$ cat src/rtl/button_conditioner_if.sv
// Raw push-button inputs and conditioned outputs of the button conditioner.
// Button side drives raw levels; conditioner side returns pulses and debounced levels.
interface button_conditioner_if;
  logic       btn_reset;
  logic       btn_trig;
  logic       btn_split;
  logic       reset_o;
  logic       trig_o;
  logic       split_o;
  logic [2:0] btn_level;

  modport master (
    output btn_reset,
    output btn_trig,
    output btn_split,
    input  reset_o,
    input  trig_o,
    input  split_o,
    input  btn_level
  );

  modport slave (
    input  btn_reset,
    input  btn_trig,
    input  btn_split,
    output reset_o,
    output trig_o,
    output split_o,
    output btn_level
  );
endinterface

$ cat src/rtl/button_conditioner.sv
// Three independent button channels: 2-FF synchronizer, saturating debounce counter and
// rising-edge pulse. The reset-button pulse masks coincident trig/split pulses.
module button_conditioner #(
  parameter int unsigned DEBOUNCE_CYCLES = 1000000
) (
  input logic                  clk,
  input logic                  reset,
  button_conditioner_if.slave  btn
);

  localparam int unsigned CntW = $clog2(DEBOUNCE_CYCLES);
  localparam logic [CntW-1:0] CntMax = CntW'(DEBOUNCE_CYCLES - 1);

  // Channel order matches btn_level: bit 0 reset, bit 1 trig, bit 2 split.
  logic [2:0] raw;
  logic [2:0] level;
  logic [2:0] pulse;

  assign raw = {btn.btn_split, btn.btn_trig, btn.btn_reset};

  for (genvar g = 0; g < 3; g++) begin : gen_chan
    logic            meta_q;
    logic            sync_q;
    logic            level_q, level_d;
    logic            pulse_q, pulse_d;
    logic [CntW-1:0] cnt_q, cnt_d;

    always_comb begin
      level_d = level_q;
      pulse_d = 1'b0;
      cnt_d   = '0;
      if (sync_q != level_q) begin
        if (cnt_q == CntMax) begin
          // Pulse is registered alongside the level so both rise on the same edge.
          level_d = sync_q;
          pulse_d = sync_q;
        end else begin
          cnt_d = cnt_q + 1'b1;
        end
      end
    end

    always_ff @(posedge clk) begin
      if (reset) begin
        meta_q  <= 1'b0;
        sync_q  <= 1'b0;
        level_q <= 1'b0;
        pulse_q <= 1'b0;
        cnt_q   <= '0;
      end else begin
        meta_q  <= raw[g];
        sync_q  <= meta_q;
        level_q <= level_d;
        pulse_q <= pulse_d;
        cnt_q   <= cnt_d;
      end
    end

    assign level[g] = level_q;
    assign pulse[g] = pulse_q;
  end

  // A reset press wins outright; masked trig/split pulses are simply lost.
  assign btn.reset_o   = pulse[0];
  assign btn.trig_o    = pulse[1] & ~pulse[0];
  assign btn.split_o   = pulse[2] & ~pulse[0];
  assign btn.btn_level = level;

endmodule

$ cat src/flat_wrapper.sv
// flat-port wrapper written by rule: the top's interface ports become plain ports
module button_conditioner_flat 
#(
  parameter int unsigned DEBOUNCE_CYCLES = 1000000
)
  (clk, reset, btn_btn_reset, btn_btn_trig, btn_btn_split, btn_reset_o, btn_trig_o, btn_split_o, btn_btn_level);
  button_conditioner_if btn_i ();
  input logic clk;
  input logic reset;
  input wire logic [$bits(btn_i.btn_reset)-1:0] btn_btn_reset;
  input wire logic [$bits(btn_i.btn_trig)-1:0] btn_btn_trig;
  input wire logic [$bits(btn_i.btn_split)-1:0] btn_btn_split;
  output wire logic [$bits(btn_i.reset_o)-1:0] btn_reset_o;
  output wire logic [$bits(btn_i.trig_o)-1:0] btn_trig_o;
  output wire logic [$bits(btn_i.split_o)-1:0] btn_split_o;
  output wire logic [$bits(btn_i.btn_level)-1:0] btn_btn_level;
  assign btn_i.btn_reset = btn_btn_reset;
  assign btn_i.btn_trig = btn_btn_trig;
  assign btn_i.btn_split = btn_btn_split;
  assign btn_reset_o = btn_i.reset_o;
  assign btn_trig_o = btn_i.trig_o;
  assign btn_split_o = btn_i.split_o;
  assign btn_btn_level = btn_i.btn_level;
  button_conditioner #(.DEBOUNCE_CYCLES(DEBOUNCE_CYCLES)) u_core (.clk(clk), .reset(reset), .btn(btn_i));
endmodule
$ cat config.mk
export PLATFORM = asap7
export DESIGN_NAME = button_conditioner_flat
export DESIGN_NICKNAME = d
export VERILOG_FILES = /design/src/rtl/button_conditioner_if.sv /design/src/rtl/button_conditioner.sv /design/src/flat_wrapper.sv
export SDC_FILE = /design/constraint.sdc
export NUM_CORES = 1
export LEC_CHECK = 0
export BUFFER_PORTS_ARGS = -buffer_cell BUFx4_ASAP7_75t_R
export CAP_MARGIN = 10
export CORE_AREA = 1.2 1.2 13.9 10.4
export CORNER = TC
export DETAILED_ROUTE_END_ITERATION = 8
export DIE_AREA = 0 0 15.1 11.6
export PLACE_DENSITY = 0.53
export SLEW_MARGIN = 15
export SYNTH_ARGS = -nofsm -noshare
export SYNTH_HDL_FRONTEND = slang
export SYNTH_SLANG_ARGS = --single-unit
$ cat constraint.sdc
# times in ps, capacitances in fF
create_clock -name clk -period 330 [get_ports clk]
set_input_delay 66 -clock clk [delete_from_list [all_inputs] [get_ports clk]]
set_output_delay 66 -clock clk [all_outputs]
set_load 5 [all_outputs]
==> flow_summary.yaml, run 1 <==
setup_path:
  slowest_stage: "DFFHQNx1"
  r2r_slack_ps: 21
  r2r_cells: 7
  crit_chain: "OR5x1 > BUFx3 > NOR2x1 > AND4x1 > NOR3x1 > BUFx3 > AND2x2"
  cp_common_cell: "BUFx3"
  arrival_ps: 368
  timing.rr.end: "u_core.gen_chan[0].cnt_q[19]$_SDFF_PP0_"
  worst_setup_path_end_kind: "register"
  worstSetupPathType: "reg -> reg"
  start_kind: "register"
  cp_num_buf_inv: 2
  crit_family: "simple AND/OR/NAND/NOR gates"
  path_max_fanout: 14
  crit_path_max_incr_delay_ps: 63
  reg2reg_from: "u_core.gen_chan[0].cnt_q[2]$_SDFF_PP0_"
  worstPathRequired_ps: 389
die:
  num_io_pins: 11
  start_util_pct: 39.4
  dieWidth_um: 15.1
  die_h_um: 11.6
  rows: 33
  fp.coreArea_um2: 113
  dieArea_um2: 175
synth:
  synth_area_um2: 44.4
  synth_seq_area_share_pct: 47.3
  syn-num-nets: 324
  synthArstFlopShare_pct: 0
  synth_top_area_share_pct: 47.3
  yosys.cell_count.top_type: "DFFHQNx1"
  ys_top_cells_by_count: "DFFHQNx1 (72), AND3x1 (42), NAND2x1 (31), OR3x1 (25), AND2x2 (24)"
  synthCells: 319
  synth_largest_area_cell: "DFFHQNx1"
  ys_types: 22
  syn_avg_cell_area_um2: 0.139
  synth_area_leaders: "DFFHQNx1 (47%), AND3x1 (8.3%), NAND2x1 (6.1%)"
  ys_ff_latch: 72
  yosysWarnings: 1
  yosys_most_used_dff: "DFFHQNx1"
flow_run:
  maxCapViolations: 0
cells_and_area:
  nets: 346
  fin_util_pct: 43.8
  fill_cells: 555
  n_antenna_cell: 0
  syn_to_final_growth_pct: 11.2
  final_layout_size_suffix_gt1_share_pct: 29.3
drt:
  m4WireLength_um: 32
  m3_length_um: 263
  ant_nets: 0
  vias_per_cell: 6.29
  vias: 2585
  wl_m2_um: 337
  drt_first_pass_iters: 3
  dr.first_iter.drc_count: 64
  wl_per_cell_um: 1.58
  wl_um: 650
  drc: 0
cts:
  clk_pin_slew_ps: 22
  numCtsBuffers: 9
  cts-hold-fix-buffers: 0
  cts_tree: "done"
  postCtsSetupBuffers: 0
  clock-sinks: 72
  cts_resized: 0
  cts_buffer_depth: 2
  cts_max_level: 3
  clkLatencyLatePin_ps: 63
  root_buffer: "BUFx4"
worst_hold_path:
  holdCritStartpoint: "reset"
  hold_class: "in -> reg"
  hold_end: "u_core.gen_chan[2].sync_q$_SDFF_PP0_"
  min_path_cells: 2
power_and_ir_drop:
  swShare_pct: 20.3
  clock_power_share_pct: 40.6
  p_leak_uw: 0.0460
  powerDensity_mw_per_mm2: 9100
  p_comb_share_pct: 1.8
  power_frac_seq_pct: 57.6
  internal_power_uw: 358
  p_switching_uw: 90.9
  ir_drop_uv: 1900
timing:
  hold_viol: 0
  fin_skew_ps: 4.13
  worst_pin_slew_ps: 59.9
  finalCritPeriodShare_pct: 93.6
  fmax_ghz: 3.24
  max-slew-margin-rel_pct: 81.3
  finalSetupTns_ps: 0
  rsz0062_at_grt: "false"
  final.min_clock_period_ps: 309
  setup_viol: 0
  finalMaxSlewViolations: 0
global_routing:
  grt_start_max_net_pins: 21
  grt_remaining_overflow: 0
  grt_pass1_vias: 2458
  grt_use_total_pct: 4.86
  grt_pass1_wl_um: 1100
place:
  io_buffer_count: 10
  dp.final_hpwl_um: 463
  globalplace.congestion: 0.508
status:
  status: "finished, final reports clean"
per-layer routing:
layer	global-route usage [%]	part of all wire, %
M4	2.26	4.9
M3	7.64	40
M2	12.5	52
M7	0	0
M5	1.67	2.6
M6	0	0
registers in the layout, indices dropped and copies added, names as in the netlist:
| name | count |
|---|---|
| u_core.gen_chan.cnt_q | 60 |
| u_core.gen_chan.level_q | 3 |
| u_core.gen_chan.meta_q | 3 |
| u_core.gen_chan.sync_q | 3 |
| u_core.gen_chan.pulse_q | 2 |
| u_core.btn.reset_o | 1 |
layout by cell type (no fill, tap or decap):
cell type and instances:
DFFHQNx1 72, AND3x1 42, NAND2x1 31, OR3x1 25
AND2x2 24, BUFx4 19, INVx1 17, BUFx3 15
XOR2x2 14, NOR2x1 13, OR2x2 13, OAI21x1 11
AND4x1 10, OR5x1 8, OR4x1 8, XNOR2x2 6
OA211x2 3, BUFx10 3, NOR3x1 2, AND5x1 2
AO21x1 2, AOI211x1 1, OA21x2 1, BUFx4f 1
INVx3 1, BUFx2 1
per-stage QoR:
stage	std cells	instance area (um^2)	power, uW	hold slack [ps]	setup slack [ps]
final	411	49.4	449	26.2	21.1
after detailed placement	396	47.6	278	49.7	26.3
after floorplan	319	44.4	275	48.7	17.8
after global placement	396	47.6	278	49.0	27.2
after CTS	411	49.4	453	24.2	21.4
after global routing	411	49.4	460	22.5	10.4
worst max path at each step:
stage                                                         end  cells past startpoint                                   start
after floorplan           u_core.gen_chan[0].cnt_q[13]$_SDFF_PP0_                      6  u_core.gen_chan[0].cnt_q[0]$_SDFF_PP0_
after global placement    u_core.gen_chan[0].cnt_q[17]$_SDFF_PP0_                      5  u_core.gen_chan[0].cnt_q[2]$_SDFF_PP0_
after detailed placement   u_core.gen_chan[0].cnt_q[1]$_SDFF_PP0_                      7  u_core.gen_chan[0].cnt_q[2]$_SDFF_PP0_
after CTS                 u_core.gen_chan[0].cnt_q[19]$_SDFF_PP0_                      7  u_core.gen_chan[0].cnt_q[2]$_SDFF_PP0_
after global routing       u_core.gen_chan[0].cnt_q[1]$_SDFF_PP0_                      7  u_core.gen_chan[0].cnt_q[2]$_SDFF_PP0_
final                     u_core.gen_chan[0].cnt_q[19]$_SDFF_PP0_                      7  u_core.gen_chan[0].cnt_q[2]$_SDFF_PP0_
power by group through the flow:
stage	combinational (uW)	clock, uW	sequential, uW
finish	7.96	182	259
floorplan	5.53	0	270
global placement	8.05	0	269
global route	8.47	193	258
CTS	8.10	187	259
detailed placement	8.08	0	269
cell type report:
type,instances,area [um^2],share of cell area [%]
Multi-Input combinational cell,216,21.6,43.7
Sequential cell,72,21.0,42.5
Timing Repair Buffer,25,2.33,4.73
Tap cell,66,1.92,3.90
Clock buffer,14,1.72,3.49
Inverter,17,0.744,1.51
Clock inverter,1,0.0729,0.148
logic make-up after synthesis:
logic type,count (synthesis),synth area share (%)
AO/OA/AOI/OAI,18,4.70
XOR/XNOR,20,7.22
AND/OR/NAND/NOR,178,36.7
buffers and inverters,31,4.14
flip-flops,72,47.3
Note: power is estimated with default switching activity, not from simulation.
==> inputs of run 2 (changes only) <==
==> constraint.sdc (replaced) <==
# times in ps, capacitances in fF
create_clock -name clk -period 350 [get_ports clk]
set_input_delay 70 -clock clk [delete_from_list [all_inputs] [get_ports clk]]
set_output_delay 70 -clock clk [all_outputs]
set_load 5 [all_outputs]
==> run 2 against run 1 <==
Effect of this change: total power down 11%; routed wire length up 0.62%; critical path depth down 2; sequential share of layout area up 0.87 points; sequential cell count unchanged; clock-buffer cell count down 3; largest cell class unchanged; worst hold slack better by 4.3 ps.
==> flow_summary.yaml, run 2 (synthesized netlist as in run 1, its figures left out) <==
cells_and_area:
  n_antenna_cell: 0
  layout_commonest_cell: "DFFHQNx1"
  largest-register: "u_core.gen_chan.cnt_q"
  nets: 339
  syn_to_final_growth_pct: 8.93
  fill_cells: 541
  final_layout_size_suffix_gt1_share_pct: 27.6
  fin_util_pct: 43.0
  design_area_um2: 48.4
  largest_register_ffs: 60
  layout_common_cells: "DFFHQNx1 (72), AND3x1 (42), NAND2x1 (31), OR3x1 (25), AND2x2 (24)"
setup_path:
  crit_path_max_incr_delay_ps: 80
  worst_setup_path_end_kind: "register"
  start_kind: "register"
  cp_num_buf_inv: 0
  r2r_cells: 5
  path_max_fanout: 10
  slowest_stage: "OR5x1"
  worstSetupPathType: "reg -> reg"
  worstPathRequired_ps: 400
  crit_chain: "OR5x1 > OR5x1 > OR3x1 > XOR2x2 > AND2x2"
  arrival_ps: 363
  cp.depth: 5
  crit_family: "simple AND/OR/NAND/NOR gates"
  cp_common_cell: "OR5x1"
timing:
  finalCritPeriodShare_pct: 89.5
  max-slew-margin-rel_pct: 75.5
  finalSetupTns_ps: 0
  rsz0062_at_grt: "false"
  fin_skew_ps: 4.21
  whs_ps: 30.5
  fmax_ghz: 3.19
  final.min_clock_period_ps: 313
  setup_viol: 0
  fin_ws_ps: 36.8
  finalMaxSlewViolations: 0
  worst_pin_slew_ps: 78.3
  hold_viol: 0
power_and_ir_drop:
  powerDensity_mw_per_mm2: 8220
  p_leak_uw: 0.0440
  power_frac_seq_pct: 61.4
  clock_power_share_pct: 36.9
  swShare_pct: 21.8
  internal_power_uw: 311
  p_switching_uw: 86.8
  p_comb_share_pct: 1.8
  ir_drop_uv: 2390
global_routing:
  grt_pass1_wl_um: 1080
  grt_start_max_net_pins: 21
  grt_use_total_pct: 4.77
  grt_remaining_overflow: 0
  grt_pass1_vias: 2385
worst_hold_path:
  hold_class: "in -> reg"
  min_path_cells: 2
place:
  io_buffer_count: 10
  dp.final_hpwl_um: 462
  globalplace.congestion: 0.520
  post-place-ws_ps: 37.0
  place_area_um2: 46.9
die:
  fp.coreArea_um2: 113
  start_util_pct: 39.4
  rows: 33
  dieArea_um2: 175
  dieWidth_um: 15.1
  num_io_pins: 11
  die_h_um: 11.6
cts:
  cts_buffer_depth: 2
  cts_max_level: 3
  root_buffer: "BUFx4"
  clk_pin_slew_ps: 23
  postCtsSetupBuffers: 0
  cts_tree: "done"
  clkLatencyLatePin_ps: 63
  clock-sinks: 72
  numCtsBuffers: 9
  cts-hold-fix-buffers: 0
  cts_resized: 0
drt:
  vias_per_cell: 6.42
  dr.first_iter.drc_count: 98
  wl_um: 654
  drc: 0
  ant_nets: 0
  wl_per_cell_um: 1.62
  drt_first_pass_iters: 2
  vias: 2588
status:
  status: "finished, final reports clean"
flow_run:
  maxCapViolations: 0
run 2: through the flow:
stage	instances	power, uW
2_1_floorplan	319	259
3_3_place_gp	389	261
3_5_place_dp	389	261
4_1_cts	403	401
5_1_grt	403	409
6_report	403	398
run 2: cell type report:
cell class | instances | area (um^2) | share of cell area, %
multi-input combinational | 216 | 21.6 | 44.6
sequential | 72 | 21.0 | 43.4
tap | 66 | 1.92 | 3.98
timing repair buffer | 18 | 1.72 | 3.56
clock buffer | 11 | 1.20 | 2.47
inverter | 17 | 0.744 | 1.54
clock inverter | 3 | 0.219 | 0.452
run 2: layer usage:
metal	GRT usage, %	up-vias	routed length, um	share of wire [%]
M1	-	1114	-	-
M2	12.1	1410	336	51
M5	1.13	0	10	1.5
M3	7.60	53	274	42
M6	0	0	0	0
M7	0	-	0	0
M4	2.75	11	34	5.2
run 2: final timing paths:
kind	start	to	slack, ps
max	u_core.gen_chan[0].cnt_q[3]$_SDFF_PP0_	u_core.gen_chan[0].cnt_q[17]$_SDFF_PP0_	37
min	reset	u_core.gen_chan[2].sync_q$_SDFF_PP0_	30
max reg2reg	u_core.gen_chan[0].cnt_q[3]$_SDFF_PP0_	u_core.gen_chan[0].cnt_q[17]$_SDFF_PP0_	37
min reg2reg	u_core.gen_chan[1].meta_q$_SDFF_PP0_	u_core.gen_chan[1].sync_q$_SDFF_PP0_	49
run 2: power by group through the flow:
stage	Clock (uW)	Sequential (uW)	Combinational [uW]
finish	147	244	7.04
global route	158	244	7.50
CTS	150	244	7.14
detailed placement	0	254	7.13
global placement	0	254	7.12
floorplan	0	254	5.22
run 2: worst register-to-register path, stage delays in order (launching register included):
cell and delay (ps):
DFFHQNx1 61, OR5x1 54, OR5x1 80, OR3x1 51, XOR2x2 37, AND2x2 19
==> inputs of run 3 (changes only) <==
--- a/config.mk
+++ b/config.mk
@@ -11,7 +11,9 @@
 export CORNER = TC
 export DETAILED_ROUTE_END_ITERATION = 8
 export DIE_AREA = 0 0 15.1 11.6
+export GPL_TIMING_DRIVEN = 0
 export PLACE_DENSITY = 0.53
+export SETUP_SLACK_MARGIN = 40.0
 export SLEW_MARGIN = 15
 export SYNTH_ARGS = -nofsm -noshare
 export SYNTH_HDL_FRONTEND = slang
==> run 3 against run 2 <==
Effect of this change: clock-buffer cell count rose by 5; die area unchanged; core utilization is 1.9 points higher; via count is 4.9% higher; clock power up 24%; largest power group unchanged.
==> flow_summary.yaml, run 3 (synthesized netlist as in run 1, its figures left out) <==
cts:
  cts_tree: "done"
  numCtsBuffers: 9
  cts-hold-fix-buffers: 0
  clk_pin_slew_ps: 23
  clkLatencyLatePin_ps: 62
  clock-sinks: 72
  cts_max_level: 3
  cts_buffer_depth: 2
  root_buffer: "BUFx4"
place:
  dp.final_hpwl_um: 459
  globalplace.congestion: 0.509
  place_inst: 394
  place_area_um2: 47.2
  io_buffer_count: 9
setup_path:
  path_max_fanout: 10
  timing.rr.end: "u_core.gen_chan[0].cnt_q[13]$_SDFF_PP0_"
  crit_path_max_incr_delay_ps: 61
  worstPathRequired_ps: 401
  endpoint: "u_core.gen_chan[0].cnt_q[13]$_SDFF_PP0_"
  crit_start: "u_core.gen_chan[0].cnt_q[4]$_SDFF_PP0_"
  worst_setup_path_end_kind: "register"
  r2r_slack_ps: 46
  crit_chain: "OR5x1 > OR5x1 > BUFx6f > OR5x1 > NAND2x1 > OA211x2"
  reg2reg_from: "u_core.gen_chan[0].cnt_q[4]$_SDFF_PP0_"
  r2r_cells: 6
  slowest_stage: "OR5x1"
  arrival_ps: 355
  start_kind: "register"
  worstSetupPathType: "reg -> reg"
  cp_common_cell: "OR5x1"
power_and_ir_drop:
  p_leak_uw: 0.0483
  ir_drop_uv: 2090
  powerDensity_mw_per_mm2: 8600
timing:
  final.min_clock_period_ps: 304
  finalMaxSlewViolations: 0
  fmax_ghz: 3.28
  hold_viol: 0
  worst_pin_slew_ps: 59.2
  finalSetupTns_ps: 0
  setup_viol: 0
  finalCritPeriodShare_pct: 87.0
  fin_skew_ps: 3.70
  rsz0062_at_grt: "false"
  max-slew-margin-rel_pct: 81.5
die:
  fp.coreArea_um2: 113
  rows: 33
  num_io_pins: 11
  die_h_um: 11.6
  dieWidth_um: 15.1
  start_util_pct: 39.4
  dieArea_um2: 175
drt:
  drt_first_pass_iters: 2
  ant_nets: 0
  drc: 0
  wl_um: 670
  wl_per_cell_um: 1.58
  vias_per_cell: 6.39
  dr.first_iter.drc_count: 87
  vias: 2716
worst_hold_path:
  hold_class: "in -> reg"
global_routing:
  grt_pass1_vias: 2468
  grt_pass1_wl_um: 1130
  grt_remaining_overflow: 0
  grt_use_total_pct: 5.05
  grt_start_max_net_pins: 12
cells_and_area:
  seq_area_um2: 21.0
  final_layout_size_suffix_gt1_share_pct: 32.0
  fill_cells: 550
  largest_register_ffs: 60
  design_area_um2: 50.5
  fin_cells: 425
  layout_common_cells: "DFFHQNx1 (72), AND3x1 (42), NAND2x1 (31), OR3x1 (25), AND2x2 (24)"
  nets: 359
  n_antenna_cell: 0
  syn_to_final_growth_pct: 13.8
  largest-register: "u_core.gen_chan.cnt_q"
  layout_commonest_cell: "DFFHQNx1"
  multi_input_area_um2: 21.6
flow_run:
  maxCapViolations: 0
status:
  status: "finished, final reports clean"
[run 3: cell count changes in the layout (fill, tap and decap cells not counted), sizes merged]
cell	change
INV	-3
BUF	+25
[run 3: worst min path at each step]
stage / cells past startpoint / startpoint / slack [ps] / end
4_1_cts: 2 / reset / 27 / u_core.gen_chan[1].sync_q$_SDFF_PP0_
3_5_place_dp: 1 / u_core.gen_chan[0].meta_q$_SDFF_PP0_ / 49 / u_core.gen_chan[0].sync_q$_SDFF_PP0_
5_1_grt: 2 / reset / 27 / u_core.gen_chan[1].sync_q$_SDFF_PP0_
2_1_floorplan: 1 / u_core.gen_chan[0].meta_q$_SDFF_PP0_ / 49 / u_core.gen_chan[0].sync_q$_SDFF_PP0_
3_3_place_gp: 1 / u_core.gen_chan[1].meta_q$_SDFF_PP0_ / 49 / u_core.gen_chan[1].sync_q$_SDFF_PP0_
6_report: 2 / reset / 29 / u_core.gen_chan[1].sync_q$_SDFF_PP0_
[run 3: final cells by class]
class / count / share of cell area [%]
clock buffer: 16 / 3.87
buffer: 14 / 2.22
inverter: 17 / 1.47
sequential: 72 / 41.5
multi-input combinational: 216 / 42.7
tap: 66 / 3.81
timing repair buffer: 24 / 4.41
[run 3: power by group]
part | switching, uW | internal [uW]
Combinational | 4.01 | 3.71
Sequential | 0.749 | 243
Clock | 83.2 | 100
[run 3: repair_timing]
action                     CTS  global route
setup buffers                6             9
setup endpoints to repair    5             8
pin swaps                    3             2
resized for setup            1             1
[run 3: stage by stage]
step	total power [uW]	worst slack (ps)	hold WS [ps]	util (%)
after CTS	439	40.2	26.9	44.2
after floorplan	259	37.8	48.7	-
after global placement	261	26.1	49.0	42.0
after detailed placement	261	25.1	49.2	42.0
final	435	45.6	28.8	44.9
after global routing	447	40.8	26.5	44.9
[run 3: critical path: cells and delay by family (launching register included)]
family	cells	cell delay, ps
AO/OA/AOI/OAI	1	28
flip-flops	1	58
AND/OR/NAND/NOR	4	182
buffers and inverters	1	25
[run 3: metal layers]
layer  global-route usage (%)  routed length (um)  vias to the layer above
M7                          0                   0                        -
M4                       2.31                  32                       17
M1                          -                   -                     1156
M3                       7.85                 274                       71
M5                       2.00                  19                        0
M6                          0                   0                        0
M2                       12.9                 343                     1472
